### src/rtl/fuzz_ctl_pkg.sv
// Shared state encoding, polynomial constants and the LFSR step for the fuzz run sequencer.
package fuzz_ctl_pkg;

    typedef enum logic [2:0] {
        ST_IDLE,
        ST_LOAD,
        ST_RUN,
        ST_DRAIN,
        ST_DONE
    } state_t;

    localparam logic [31:0] LFSR_TAPS = 32'h00400007;
    localparam logic [31:0] MISR_POLY = 32'h04C11DB7;
    localparam logic [31:0] SIG_INIT  = 32'hFFFFFFFF;

    // Galois left-shift step; taps are folded in when the bit shifted out is set.
    function automatic logic [31:0] lfsr_step(input logic [31:0] l);
        return {l[30:0], 1'b0} ^ (l[31] ? LFSR_TAPS : 32'h0);
    endfunction

endpackage

### src/rtl/sig_misr.sv
// 32-bit MISR compacting a wide result bus; the bus is XOR-folded into 32-bit slices first.
module sig_misr
    import fuzz_ctl_pkg::*;
#(
    parameter int Y_W = 594
) (
    input  logic           clk,
    input  logic           rst,
    input  logic           clr,
    input  logic           en,
    input  logic [Y_W-1:0] data,
    output logic [31:0]    sig
);

    localparam int NSLICE = (Y_W + 31) / 32;

    // Zero-pad at the MSB end so the top slice is complete, then XOR all slices.
    function automatic logic [31:0] fold(input logic [Y_W-1:0] d);
        logic [NSLICE*32-1:0] padded;
        logic [31:0]          acc;
        padded         = '0;
        padded[Y_W-1:0] = d;
        acc            = '0;
        for (int i = 0; i < NSLICE; i++) begin
            acc = acc ^ padded[i*32 +: 32];
        end
        return acc;
    endfunction

    function automatic logic [31:0] misr_step(input logic [31:0] s, input logic [31:0] f);
        return {s[30:0], 1'b0} ^ (s[31] ? MISR_POLY : 32'h0) ^ f;
    endfunction

    always_ff @(posedge clk or posedge rst) begin
        if (rst) begin
            sig <= SIG_INIT;
        end else if (clr) begin
            sig <= SIG_INIT;
        end else if (en) begin
            sig <= misr_step(sig, fold(data));
        end
    end

endmodule

### src/rtl/fuzz_run_sequencer.sv
// Drives LFSR stimulus into a pipelined DUT for run_len cycles and compacts its results into a MISR signature.
module fuzz_run_sequencer
    import fuzz_ctl_pkg::*;
#(
    parameter int STIM_W     = 53,
    parameter int Y_W        = 594,
    parameter int CNT_W      = 16,
    parameter int PIPE_DEPTH = 2
) (
    input  logic              clk,
    input  logic              rst,
    input  logic              start,
    input  logic [31:0]       seed,
    input  logic [CNT_W-1:0]  run_len,
    input  logic [Y_W-1:0]    dut_y,
    output logic [STIM_W-1:0] stim,
    output logic              stim_valid,
    output logic              busy,
    output logic              done,
    output logic [31:0]       signature,
    output logic [CNT_W-1:0]  cycle_cnt
);

    localparam int DRAIN_W = (PIPE_DEPTH < 2) ? 1 : $clog2(PIPE_DEPTH + 1);
    localparam logic [CNT_W-1:0]   CNT_ONE    = 1;
    localparam logic [DRAIN_W-1:0] DRAIN_ONE  = 1;
    localparam logic [DRAIN_W-1:0] DRAIN_LAST = DRAIN_W'(PIPE_DEPTH - 1);

    state_t              state_q;
    state_t              state_d;
    logic                start_acc;
    logic [31:0]         seed_q;
    logic [CNT_W-1:0]    run_len_q;
    logic [31:0]         lfsr_q;
    logic [STIM_W-1:0]   stim_hold;
    logic [STIM_W-1:0]   stim_cur;
    logic [63:0]         stim_word;
    logic [CNT_W-1:0]    cycle_cnt_q;
    logic [DRAIN_W-1:0]  drain_cnt;
    logic                last_run;
    logic                drain_last;
    logic [PIPE_DEPTH-1:0] sample_vld_p;
    logic                sample_en;

    assign stim_word  = {lfsr_q, ~lfsr_q};
    assign stim_cur   = stim_word[STIM_W-1:0];
    assign last_run   = (cycle_cnt_q == (run_len_q - CNT_ONE));
    assign drain_last = (drain_cnt == DRAIN_LAST);

    always_ff @(posedge clk or posedge rst) begin
        if (rst) begin
            state_q <= ST_IDLE;
        end else begin
            state_q <= state_d;
        end
    end

    always_comb begin
        state_d   = state_q;
        start_acc = 1'b0;
        unique case (state_q)
            ST_IDLE: begin
                if (start) begin
                    start_acc = 1'b1;
                    state_d   = ST_LOAD;
                end
            end
            ST_LOAD: begin
                state_d = (run_len_q == '0) ? ST_DONE : ST_RUN;
            end
            ST_RUN: begin
                if (last_run) begin
                    state_d = ST_DRAIN;
                end
            end
            ST_DRAIN: begin
                if (drain_last) begin
                    state_d = ST_DONE;
                end
            end
            ST_DONE: begin
                if (start) begin
                    start_acc = 1'b1;
                    state_d   = ST_LOAD;
                end
            end
            default: begin
                state_d = ST_IDLE;
            end
        endcase
    end

    always_ff @(posedge clk or posedge rst) begin
        if (rst) begin
            seed_q      <= '0;
            run_len_q   <= '0;
            lfsr_q      <= 32'h1;
            stim_hold   <= '0;
            cycle_cnt_q <= '0;
            drain_cnt   <= '0;
        end else begin
            if (start_acc) begin
                seed_q    <= seed;
                run_len_q <= run_len;
            end
            case (state_q)
                ST_LOAD: begin
                    // A zero seed would lock the LFSR at zero forever.
                    lfsr_q      <= (seed_q == '0) ? 32'h1 : seed_q;
                    cycle_cnt_q <= '0;
                    drain_cnt   <= '0;
                end
                ST_RUN: begin
                    stim_hold   <= stim_cur;
                    lfsr_q      <= lfsr_step(lfsr_q);
                    cycle_cnt_q <= (cycle_cnt_q == '1) ? cycle_cnt_q : cycle_cnt_q + CNT_ONE;
                end
                ST_DRAIN: begin
                    drain_cnt <= drain_cnt + DRAIN_ONE;
                end
                default: begin
                end
            endcase
        end
    end

    // stim_valid delayed by the DUT latency marks the cycle its result is on dut_y.
    always_ff @(posedge clk or posedge rst) begin
        if (rst) begin
            sample_vld_p <= '0;
        end else begin
            sample_vld_p[0] <= stim_valid;
            for (int i = 1; i < PIPE_DEPTH; i++) begin
                sample_vld_p[i] <= sample_vld_p[i-1];
            end
        end
    end

    assign sample_en = sample_vld_p[PIPE_DEPTH-1];

    sig_misr #(
        .Y_W (Y_W)
    ) u_misr (
        .clk  (clk),
        .rst  (rst),
        .clr  (state_q == ST_LOAD),
        .en   (sample_en),
        .data (dut_y),
        .sig  (signature)
    );

    assign stim_valid = (state_q == ST_RUN);
    assign stim       = stim_valid ? stim_cur : stim_hold;
    assign busy       = (state_q == ST_LOAD) || (state_q == ST_RUN) || (state_q == ST_DRAIN);
    assign done       = (state_q == ST_DONE);
    assign cycle_cnt  = cycle_cnt_q;

endmodule

### config.mk
export PLATFORM = ihp-sg13g2
export DESIGN_NAME = fuzz_run_sequencer
export DESIGN_NICKNAME = d
export VERILOG_FILES = /design/src/rtl/fuzz_ctl_pkg.sv /design/src/rtl/sig_misr.sv /design/src/rtl/fuzz_run_sequencer.sv
export SDC_FILE = /design/constraint.sdc
export NUM_CORES = 1
export LEC_CHECK = 0
export ABC_AREA = 0
export BUFFER_PORTS_ARGS = -buffer_cell sg13g2_buf_2
export CORE_MARGIN = 18
export CORE_UTILIZATION = 30
export DETAILED_ROUTE_END_ITERATION = 7
export HOLD_SLACK_MARGIN = 0.1
export RECOVER_POWER = 25
export SLEW_MARGIN = 0
export SYNTH_ARGS = -nofsm -noshare
export SYNTH_HDL_FRONTEND = slang
export SYNTH_HIERARCHICAL = 1
export SYNTH_SLANG_ARGS = --single-unit
### constraint.sdc
create_clock -name clk -period 5.3 [get_ports clk]
set_clock_uncertainty 0.05 [all_clocks]
set_input_delay 0.53 -clock clk [delete_from_list [all_inputs] [get_ports clk]]
set_output_delay 0.53 -clock clk [all_outputs]
set_load 0.05 [all_outputs]
; Yosys cells after proc, flatten, opt, wreduce, memory -nomap -nowiden
; Cells that the tools add are included.
[op_classes]
eq_ne = 11
n_reduce_logical = 11
addsub = 3
n_mux = 17
n_bitwise = 22
[op_table]
columns = operator, count
row1 = 32-bit XOR, 19
row2 = 32-bit two-way mux, 3
row3 = 32-bit one-hot mux with 2 select lines, 1
row4 = 53-bit two-way mux, 1
row5 = 32-bit zero test, 1
row6 = 32-bit inverter, 1
row7 = 16-bit one-hot mux with 2 select lines, 1
row8 = 32-bit by 18-bit XOR with 32-bit output, 1
row9 = 32-bit by 23-bit XOR with 32-bit output, 1
row10 = 27-bit two-way mux, 1
row11 = 23-bit two-way mux, 1
row12 = "16-bit by 1-bit adder with 16-bit output, second input constant", 1
row13 = 16-bit == test, 1
row14 = "16-bit == test, second input constant", 1
row15 = 16-bit zero test, 1
row16 = 16-bit two-way mux, 1
row17 = "16-bit by 1-bit subtractor with 16-bit output, second input constant", 1
row18 = 3-bit two-way mux, 4
row19 = 3-bit one-hot mux with 4 select lines, 1
row20 = "3-bit by 2-bit == test with 1-bit output, second input constant", 2
row21 = 2-bit nonzero test, 3
row22 = "2-bit by 1-bit inequality test with 1-bit output, second input constant", 2
row23 = "2-bit inequality test, second input constant", 2
row24 = 2-bit one-hot mux with 2 select lines, 1
row25 = 10 further kinds, 12
[word_totals]
output_inout_bits = 104
regBits = 188
elab_cells = 73
inputBits = 645

; Depth between registers and ports, before layout
; Gate-level depths: netlist of the first run.
[logic_depth]
ltp_word = 21
ltp_mapped = 13
ltp_nobuf = 7

; Modules after synthesis
; Netlist of the first run, hierarchy kept.
[modules_own_cells]
columns = mod, seq_area_each_um2, area_per_inst_um2, cells_per_inst, n_inst
row1 = fuzz_run_sequencer, 7642.3, 12809.5, 614, 1
row2 = sig_misr, 1567.6, 11574.1, 780, 1

; Worst setup path before layout of the first run
; OpenSTA, ideal clock, no wires.
[synth_path]
kind = register -> output
start = reg state_q[1]
end = out stim[30]
path_stages_with_launch = 8
path_buffers = 4
required_ps = 4720
arrival_time_ps = 1223
slack_ps = 3497
path_cell_list = dfrbpq_1 -> buf_4 -> nor2b_1 -> nand2_1 -> buf_2 -> buf_2 -> buf_1 -> o21ai_1
[synth_via]
elab_chain_len = 2
[synth_lines]
columns = element, line_no
row1 = start: declaration, fuzz_run_sequencer.sv:29  ; state_t state_q;
row2 = start signal: assignment, fuzz_run_sequencer.sv:54  ; state_q <= state_d;
row3 = 3-bit by 2-bit == test with 1-bit output, fuzz_run_sequencer.sv:152  ; assign stim_valid = (state_q == ST_RUN);
row4 = 53-bit two-way mux, n/a
row5 = end: declaration, fuzz_run_sequencer.sv:16  ; output logic [STIM_W-1:0] stim,
; Every way passes these cells.

; Final worst setup path of the first run
[layout_path]
start = reg state_q[2]
end = out stim[39]
; The elaborated chain is that of the path after synthesis.

==> impl_metrics.toml, run 1 <==
[drt]
drt_pass1_iterations = 4
dr_wl_metal3_um = 37670
metal2_length_um = 43330
top_layer_used = "Metal5"
ant_nets = 0
viasPerCell = 5.592
wire_per_inst_um = 38.14
drc_errors = 0
dr.first_iter.drc_count = 649
wl_metal4_um = 2436
drt_wl_total_um = 84780
via_count = 12430

[die]
io_pins = 749
start_util = 0.3022
core-area_um2 = 80700
die_y_um = 321.1
die-width_um = 321.1
nWellTaps = 0
rows = 75
die_area_um2 = 103100

[critical_path]
crit_arrival_ns = 2.38
path_class = "reg2out"
cp_top_family = "buffers and inverters"
slowest_stage = "dfrbpq_1"
cpMostUsedCell = "buf_1"
ff2ff_path_depth = 9
path_max_fanout = 8
critical-path-max-stage-delay_ns = 0.25
crit_chain = "nor2b_1 > nand2_1 > buf_1 > buf_1 > buf_1 > buf_1 > buf_1 > buf_1 > mux2_1 > buf_2"
critPathCaptureType = "output port"
worst-path-stages = 10
startpoint_type = "register"
path_buf_inv = 7
critPathRequiredTime_ns = 4.72

[clocking]
cts_buffers = 49
cts_max_path_buffers = 3
insertion_delay_ns = 0.29
numClockSinks = 188
cts_resized = 0
cts_hold_buf = 0
cts_tree = "built"
root_buffer = "buf_16"
cts_setup_buffers = 0
htreeDepth = 5
clk_pin_slew_ns = 0.02

[min_path]
hp-class = "reg2reg"
whs_path_depth = 0

[grt]
grtUsageTotal = 0.1032
grt_max_degree = 17
grt_pass1_vias = 13300
grt_pass1_wl_um = 115800
antenna_found_initial = 1
grt_overflow_total = 0

[synthesis]
syn_area_um2 = 24380
ys_top_cells_by_area = "dfrbpq_1, xnor2_1, mux2_1"
synth_area_leader_cell = "dfrbpq_1"
syn_nets = 2039
postSynthAreaPerCell_um2 = 17.49
yosys_warnings = 4
yosysSeqAreaShare = 0.3777
synth_top_area_frac = 0.3777
synth_cell_types = 33
ys_ff_latch = 188
synthCells = 1394

[placed_design]
dpl.hpwl_um = 75560
globalplace.congestion = 0.6310
io_buffers = 748
dp_cells = 2170

[outcome]
failed_checks = "max-fanout violations"
status = "finished, violations left"

[timing]
setup_viol = 0
hold_viol = 0
fin_tns_setup_ns = 0
maxSlewViolCount = 0
finalCritPeriodShare = 0.5590
fanout_violations = 1
fmax_ghz = 0.3375
rsz0062_at_grt = "no"
worst_pin_slew_ns = 0.3528
hold_ws_ns = 0.1414
layout_min_cycle_time_ns = 2.963
relSlewSlack = 0.8593

[finish]
layout-drive-gt1-share = 0.3464
final_common_cell = "buf_2"
final_cell_mix = "buf_2, xnor2_1, dfrbpq_1"
stdcell_count = 2223
fillers = 4988
diodes = 0
area_growth_pct = 36.57
fin_nets = 2866

[power]
p_leak_nw = 3202
peakVddDrop_v = 0.008302
pwr_density_cell_nw_per_um2 = 256.6

[job]
max_cap_viol_count = 0
==> report_power, final <==
| group | total, W | switching [W] | internal [W] |
|---|---|---|---|
| registers | 0.00314 | 0.000329 | 0.00281 |
| clock network | 0.00189 | 0.000543 | 0.00134 |
| logic | 0.00352 | 0.00208 | 0.00144 |
| total | 0.00855 | 0.00296 | 0.00559 |
==> synth_stat cells, drive strengths merged <==
| cell type | number |
|---|---|
| o21ai | 57 |
| nor4 | 15 |
| nor2b | 12 |
| or3 | 1 |
| or4 | 1 |
| a22oi | 5 |
| and3 | 2 |
| mux2 | 78 |
| nand3b | 31 |
| dfrbpq | 188 |
| a221oi | 2 |
| or2 | 5 |
| nor3 | 16 |
| a21o | 33 |
| nand4 | 7 |
| nand2 | 39 |
| nand2b | 25 |
| nor2 | 73 |
| inv | 46 |
| a21oi | 50 |
| buf | 54 |
| xnor2 | 540 |
| xor2 | 81 |
| and4 | 4 |
| and2 | 6 |
| nand3 | 23 |
==> final cells by class <==
cell class | count | area [um2] | share of cell area
clock inverter | 4 | 21.77 | 0.0006538
timing repair buffer | 830 | 7327 | 0.2200
multi-input combinational | 1106 | 14270 | 0.4285
inverter | 46 | 250.4 | 0.007519
sequential | 188 | 9210 | 0.2766
clock buffer | 49 | 2223 | 0.06675
==> worst reg2reg max path, stage by stage (launching register included) <==
cell      delay [ns]
dfrbpq_1        0.25
nor2b_1         0.10
nand2_1         0.19
buf_1           0.20
buf_1           0.19
buf_1           0.17
buf_1           0.18
buf_1           0.19
buf_1           0.24
mux2_1          0.23
==> flip-flops by register name, summed over array words and instances, names as in the netlist <==
register      cells
drain_cnt         2
lfsr_q           32
stim_hold        53
cycle_cnt        16
sample_vld_p      2
state_q           3
seed_q           32
u_misr/sig       32
run_len_q        16
==> path summary, 6_finish.rpt <==
check	start	to	slack [ns]
setup / recovery	state_q[2]$_DFFE_PP0P_	stim[39]	2.34
hold / removal	sample_vld_p[0]$_DFF_PP0_	sample_vld_p[1]$_DFF_PP0_	0.14
setup reg to reg	state_q[2]$_DFFE_PP0P_	stim_hold[39]$_DFF_PP0_	3.18
hold reg to reg	sample_vld_p[0]$_DFF_PP0_	sample_vld_p[1]$_DFF_PP0_	0.14
max in group asynchronous	rst	stim_hold[17]$_DFF_PP0_	3.35
min in group asynchronous	rst	run_len_q[1]$_DFFE_PP0P_	0.54
==> layer usage <==
| layer | up-vias | track usage |
|---|---|---|
| Metal5 | - | 0.006186 |
| Metal4 | 32 | 0.004924 |
| Metal3 | 248 | 0.1647 |
| Metal2 | 5843 | 0.2444 |
| Metal1 | 6308 | - |
==> metrics by stage <==
stage | setup slack [ns] | power, W | utilization | instance area [um2]
final | 2.337 | 0.008545 | 0.4127 | 33300
after detailed placement | 2.658 | 0.006692 | 0.3855 | 31110
after floorplan | 1.856 | 0.005625 | - | 24380
after global placement | 2.758 | 0.006631 | 0.3855 | 31110
after global routing | 2.156 | 0.008970 | 0.4127 | 33300
after CTS | 2.329 | 0.008618 | 0.4133 | 33350
==> cells by family (layout without fill, tap and decap cells) <==
logic type / count (synthesis) / after routing / synth area share
multiplexers: 78 / 78 / 0.05804
XOR/XNOR: 621 / 621 / 0.3697
AND/OR/NAND/NOR: 260 / 260 / 0.09681
buffers and inverters: 100 / 929 / 0.03713
flip-flops: 188 / 188 / 0.3777
AO/OA/AOI/OAI: 147 / 147 / 0.06064
(Power assumes the default switching activity.)
==> run 2: changes to the inputs <==
Settings changed: ABC_AREA 0 to 1.
Clock period 5.3 ns to 2.9 ns, I/O delays scaled along.
==> run 2 against run 1 <==
Against the previous run: the flow still finishes with violations (max-fanout violations); via count is 5.8% higher; combinational power is 84% higher; sequential share of layout area is 0.88 points lower; global-route usage is 1.1 points lower; register-to-register slack worse by 2.5 ns; critical path type unchanged; largest cell class unchanged; highest routed layer is now Metal4.
==> impl_metrics.toml, run 2 <==
[drt]
drc_errors = 0
drt_pass1_iterations = 4
ant_nets = 0
wire_per_inst_um = 31.52
via_count = 13160
viasPerCell = 5.357
drt_wl_total_um = 77410
dr.first_iter.drc_count = 594

[critical_path]
crit_arrival_ns = 1.96
path_buf_inv = 7
path_class = "reg2out"
startpoint_type = "register"
slowest_stage = "nand2_1"
crit_chain = "inv_1 > nor2_1 > nand2_1 > buf_1 > buf_1 > buf_1 > buf_1 > buf_1 > nor2_1 > a21o_1 > buf_2"
cp_top_family = "buffers and inverters"
cpMostUsedCell = "buf_1"
path_max_fanout = 7
critical-path-max-stage-delay_ns = 0.22
critPathCaptureType = "output port"
critPathRequiredTime_ns = 2.56

[die]
nWellTaps = 0
core-area_um2 = 81100
die-width_um = 322.7
start_util = 0.3039
die_area_um2 = 104100
rows = 75
io_pins = 749
die_y_um = 322.7

[clocking]
insertion_delay_ns = 0.30
clk_pin_slew_ns = 0.02
numClockSinks = 188
cts_max_path_buffers = 3
cts_buffers = 49
cts_tree = "built"
root_buffer = "buf_16"
htreeDepth = 5
cts_resized = 0

[grt]
grt_pass1_vias = 13760
grt_max_degree = 17
grt_overflow_total = 0
grtUsageTotal = 0.09179
antenna_found_initial = 0
use_metal2 = 0.2249
globalRoutemetal3Util = 0.1487
grt_util_metal4 = 0.0008603
grt_pass1_wl_um = 107400
gr-max-usage-layer = "Metal2"

[outcome]
failed_checks = "max-fanout violations"
status = "finished, violations left"

[synthesis]
yosysSeqAreaShare = 0.3736
synth-compound-area-share = 0.08844
synth.top_cells.by_count = "xnor2_1, dfrbpq_1, inv_1, nand2_1, xor2_1"
synth_comb_area_leader = "XOR/XNOR gates"
yosys_warnings = 4
synth_xor_area_frac = 0.3468
synthCells = 1581
ys_ff_latch = 188
yosys.area_share.simple = 0.1185
postSynthAreaPerCell_um2 = 15.59
ys_top_cells_by_area = "dfrbpq_1, xnor2_1, xor2_1"
synth_cell_types = 28
synth_area_leader_cell = "dfrbpq_1"
synth_top_area_frac = 0.3736
synth_most_common_cell = "xnor2_1"
syn_area_um2 = 24650
synth_top_flop_cell = "dfrbpq_1"
syn_nets = 2226
synth_mux_area_frac = 0.02135

[finish]
top_register = "stim_hold"
fin_util = 0.4240
fin_nets = 3099
diodes = 0
fillers = 4999
largest_reg_flops = 53
layout-drive-gt1-share = 0.3379
final_cell_mix = "buf_2, xnor2_1, dfrbpq_1"
final_common_cell = "buf_2"
area_growth_pct = 39.50

[power]
power.internal_w = 0.01003
p_leak_nw = 3167
pwr_density_cell_nw_per_um2 = 449.5
swShare = 0.3511
switchingPower_w = 0.005428
power_frac_clock = 0.220
peakVddDrop_v = 0.01591
combPwrFrac = 0.418
p_seq_frac = 0.361

[timing]
hold_viol = 0
finalCritPeriodShare = 0.7927
rsz0062_at_grt = "no"
setup_viol = 0
relSlewSlack = 0.8531
worst_pin_slew_ns = 0.3683
fanout_violations = 1
fin_tns_setup_ns = 0
fmax_ghz = 0.4350
layout_min_cycle_time_ns = 2.299
maxSlewViolCount = 0

[min_path]
hp-class = "in2reg"

[job]
max_cap_viol_count = 0

[placed_design]
dpl.hpwl_um = 68570
io_buffers = 748
globalplace.congestion = 0.5599
## run 2: kinds of logic (layout without fill, tap and decap cells)
logic type | count (synthesis) | after routing
compound gates | 223 | 223
xor+xnor | 589 | 589
mux | 29 | 29
simple gates | 352 | 352
flops | 188 | 188
buf+inv | 200 | 1075
## run 2: repair_timing
item | CTS | global route
setup buffers | 0 | 0
hold buffers | 9 | 21
endpoints found under the hold margin | 9 | 21
## run 2: final cells by class
class                           instances  area, um2  area share
Clock buffer                           49       2223     0.06463
Clock inverter                          4      21.77   0.0006331
Inverter                              163      892.7     0.02596
Multi-Input combinational cell       1193      14180      0.4123
Sequential cell                       188       9210      0.2678
Timing Repair Buffer                  859       7864      0.2287
## run 2: metrics by stage
step	instances	hold slack [ns]	total power [W]	setup slack (ns)	instance area [um2]
2_1_floorplan	1581	0.1336	0.01007	0.9978	24650
3_3_place_gp	2373	0.1383	0.01198	0.8724	31660
3_5_place_dp	2373	0.1380	0.01208	0.7628	31660
4_1_cts	2435	0.1013	0.01555	0.5696	34050
5_1_grt	2456	0.1124	0.01634	0.3981	34390
6_report	2456	0.1356	0.01546	0.6012	34390
## run 2: tightest hold or removal path: cells and delay by family
family	cells	cell delay, ns
buffers and inverters	1	0.05
AND/OR/NAND/NOR	1	0.03
AO/OA/AOI/OAI	1	0.03
## run 2: power by group through the flow
| stage | Combinational, W | Clock, W | Sequential (W) |
|---|---|---|---|
| after CTS | 0.00650 | 0.00345 | 0.00560 |
| after global routing | 0.00709 | 0.00357 | 0.00568 |
| after detailed placement | 0.00646 | 0 | 0.00562 |
| final | 0.00646 | 0.00341 | 0.00559 |
| after floorplan | 0.00457 | 0 | 0.00550 |
| after global placement | 0.00638 | 0 | 0.00560 |
## run 2: layer usage
metal | up-vias | wire length (um)
Metal5 | - | 0
Metal4 | 0 | 1800
Metal3 | 238 | 34530
Metal2 | 6020 | 41080
Metal1 | 6899 | -
## run 2: final timing paths
| kind | endpoint | depth (start not counted) | slack (ns) | start |
|---|---|---|---|---|
| setup / recovery | stim[49] | 11 | 0.60 | state_q[1]$_DFFE_PP0P_ |
| hold / removal | run_len_q[5]$_DFFE_PP0P_ | 3 | 0.14 | run_len[5] |
| setup reg to reg | cycle_cnt[1]$_DFFE_PP0P_ | 17 | 0.72 | cycle_cnt[1]$_DFFE_PP0P_ |
| hold reg to reg | sample_vld_p[1]$_DFF_PP0_ | 0 | 0.14 | sample_vld_p[0]$_DFF_PP0_ |
| max in group asynchronous | stim_hold[13]$_DFF_PP0_ | 6 | 1.54 | rst |
| min in group asynchronous | u_misr/sig[23]$_DFFE_PP1P_ | 2 | 0.34 | rst |
==> run 3: changes to the inputs <==
Clock period 2.9 ns to 1.9 ns, I/O delays scaled along.
==> run 3 against run 2 <==
Against the previous run: the flow still finishes with violations (max-fanout violations); clock power grew 53%; sequential share of layout area down 0.60 points; global-route usage grew 0.060 points; hold slack better by 0.0053 ns; design area increased by 2.4%; critical path depth rose by 4; combinational power increased by 58%; register-to-register slack lost 0.69 ns; die area unchanged; critical endpoint is now cycle_cnt[11]$_DFFE_PP0P_; largest cell class unchanged.
==> impl_metrics.toml, run 3 (same netlist as run 2, synthesis figures left out) <==
[finish]
area_growth_pct = 42.79
top_register = "stim_hold"
fin_nets = 3162
final_cell_mix = "buf_2, xnor2_1, dfrbpq_1"
fillers = 4977
layout-drive-gt1-share = 0.3374
stdcell_count = 2519
largest_reg_flops = 53
final_common_cell = "buf_2"
fin_util = 0.4340
diodes = 0

[critical_path]
ff2ff_path_depth = 15
startpoint_type = "register"
r2r-start = "cycle_cnt[1]$_DFFE_PP0P_"
path_max_fanout = 6
critPathCaptureType = "register"
critPathRequiredTime_ns = 1.99
path_class = "reg2reg"
crit_arrival_ns = 1.96
startpoint = "cycle_cnt[1]$_DFFE_PP0P_"

[die]
start_util = 0.3039
die-width_um = 322.7
die_y_um = 322.7
rows = 75
die_area_um2 = 104100
core-area_um2 = 81100
nWellTaps = 0
io_pins = 749

[grt]
antenna_found_initial = 0
grt_pass1_wl_um = 108500
grtUsageTotal = 0.09240
grt_overflow_total = 0
grt_max_degree = 17
grt_pass1_vias = 13930

[outcome]
status = "finished, violations left"
failed_checks = "max-fanout violations"

[timing]
setup_viol = 0
worst_pin_slew_ns = 0.2959
layout_min_cycle_time_ns = 1.868
rsz0062_at_grt = "yes"
setup_ws_ns = 0.03210
finalCritPeriodShare = 0.9831
fmax_ghz = 0.5354
fanout_violations = 1
hold_viol = 0
maxSlewViolCount = 0
relSlewSlack = 0.8820

[placed_design]
dpl.hpwl_um = 68620
dp_slack_ns = -0.01748
io_buffers = 748
dp_cells = 2393
globalplace.congestion = 0.5621

[clocking]
clk_pin_slew_ns = 0.02
cts_tree = "built"
numClockSinks = 188
root_buffer = "buf_16"
cts_max_path_buffers = 3
htreeDepth = 5
cts_buffers = 49
insertion_delay_ns = 0.30

[drt]
drc_errors = 0
ant_nets = 0
via_count = 13380
dr.first_iter.drc_count = 553
viasPerCell = 5.312
wire_per_inst_um = 31.05
drt_pass1_iterations = 5
drt_wl_total_um = 78210

[power]
p_leak_nw = 3128
peakVddDrop_v = 0.01686
pwr_density_cell_nw_per_um2 = 680.5

[min_path]
whs_path_depth = 0
hp-class = "reg2reg"
hp-start = "sample_vld_p[0]$_DFF_PP0_"

[job]
max_cap_viol_count = 0
[run 3: cell count changes in the layout (fill, tap and decap cells not counted), moves of 7 or more]
cell / delta
buf_1: +50
dlygate4sd3_1: +20
buf_2: -18
nor2_1: -10
nor2_2: +10
buf_4: +8
nand2_1: -7
nand2_2: +7
[run 3: worst paths after layout]
check                                            end  slack, ns
hold / removal             sample_vld_p[1]$_DFF_PP0_       0.14
setup / recovery           cycle_cnt[11]$_DFFE_PP0P_       0.03
hold reg to reg            sample_vld_p[1]$_DFF_PP0_       0.14
setup reg to reg           cycle_cnt[11]$_DFFE_PP0P_       0.03
min in group asynchronous      lfsr_q[2]$_DFFE_PP0P_       0.67
max in group asynchronous   cycle_cnt[2]$_DFFE_PP0P_       0.45
[run 3: power breakdown]
group          total [W]  internal (W)  switching (W)
clock            0.00521       0.00374        0.00147
combinational     0.0102       0.00388        0.00634
sequential       0.00852       0.00792       0.000599
total             0.0240        0.0155        0.00841
[run 3: layout make-up]
class                           instances  area [um2]  area share
Sequential cell                       188        9215      0.2618
Multi-Input combinational cell       1193       14270      0.4053
Inverter                              163       896.3     0.02546
Clock buffer                           49        2223     0.06314
Timing Repair Buffer                  922        8577      0.2437
Clock inverter                          4       21.77   0.0006186
[run 3: through the flow]
step	area [um2]	hold slack, ns	total power [W]	TNS, ns
detailed placement	31870	0.1342	0.01856	-0.02188
global placement	31870	0.1359	0.01836	0
global route	35200	0.1422	0.02530	-0.9149
CTS	34930	0.1307	0.02396	0
floorplan	24650	0.1336	0.01536	0
finish	35200	0.1409	0.02395	0
[run 3: worst max-delay path, cell delays in order (launching register included)]
cell,delay [ns]
dfrbpq_1,0.18
nand3_1,0.14
nor2_2,0.10
nand2_2,0.08
nor2_2,0.09
nand2_2,0.08
nor2_2,0.09
nand2_2,0.08
nor2_2,0.09
nand3_1,0.12
nor2_2,0.09
nand3_1,0.13
nand2_2,0.06
nand2_2,0.11
buf_1,0.14
o21ai_1,0.11
[run 3: layer usage]
| layer | vias up | global-route usage | routed length [um] |
|---|---|---|---|
| Metal1 | 7026 | - | - |
| Metal2 | 6133 | 0.2295 | 42430 |
| Metal3 | 219 | 0.1474 | 34400 |
| Metal4 | 2 | 0.0005735 | 1356 |
| Metal5 | - | 0 | 16 |
[run 3: what timing repair did]
item                                    in CTS  in global routing
hold endpoints to repair                    49                  1
gates cloned                                 0                  0
pin swaps                                    1                 13
setup buffers                                1                 22
resized for setup                            1                 41
hold buffers                                49                  1
endpoints found under the setup margin      17                 55
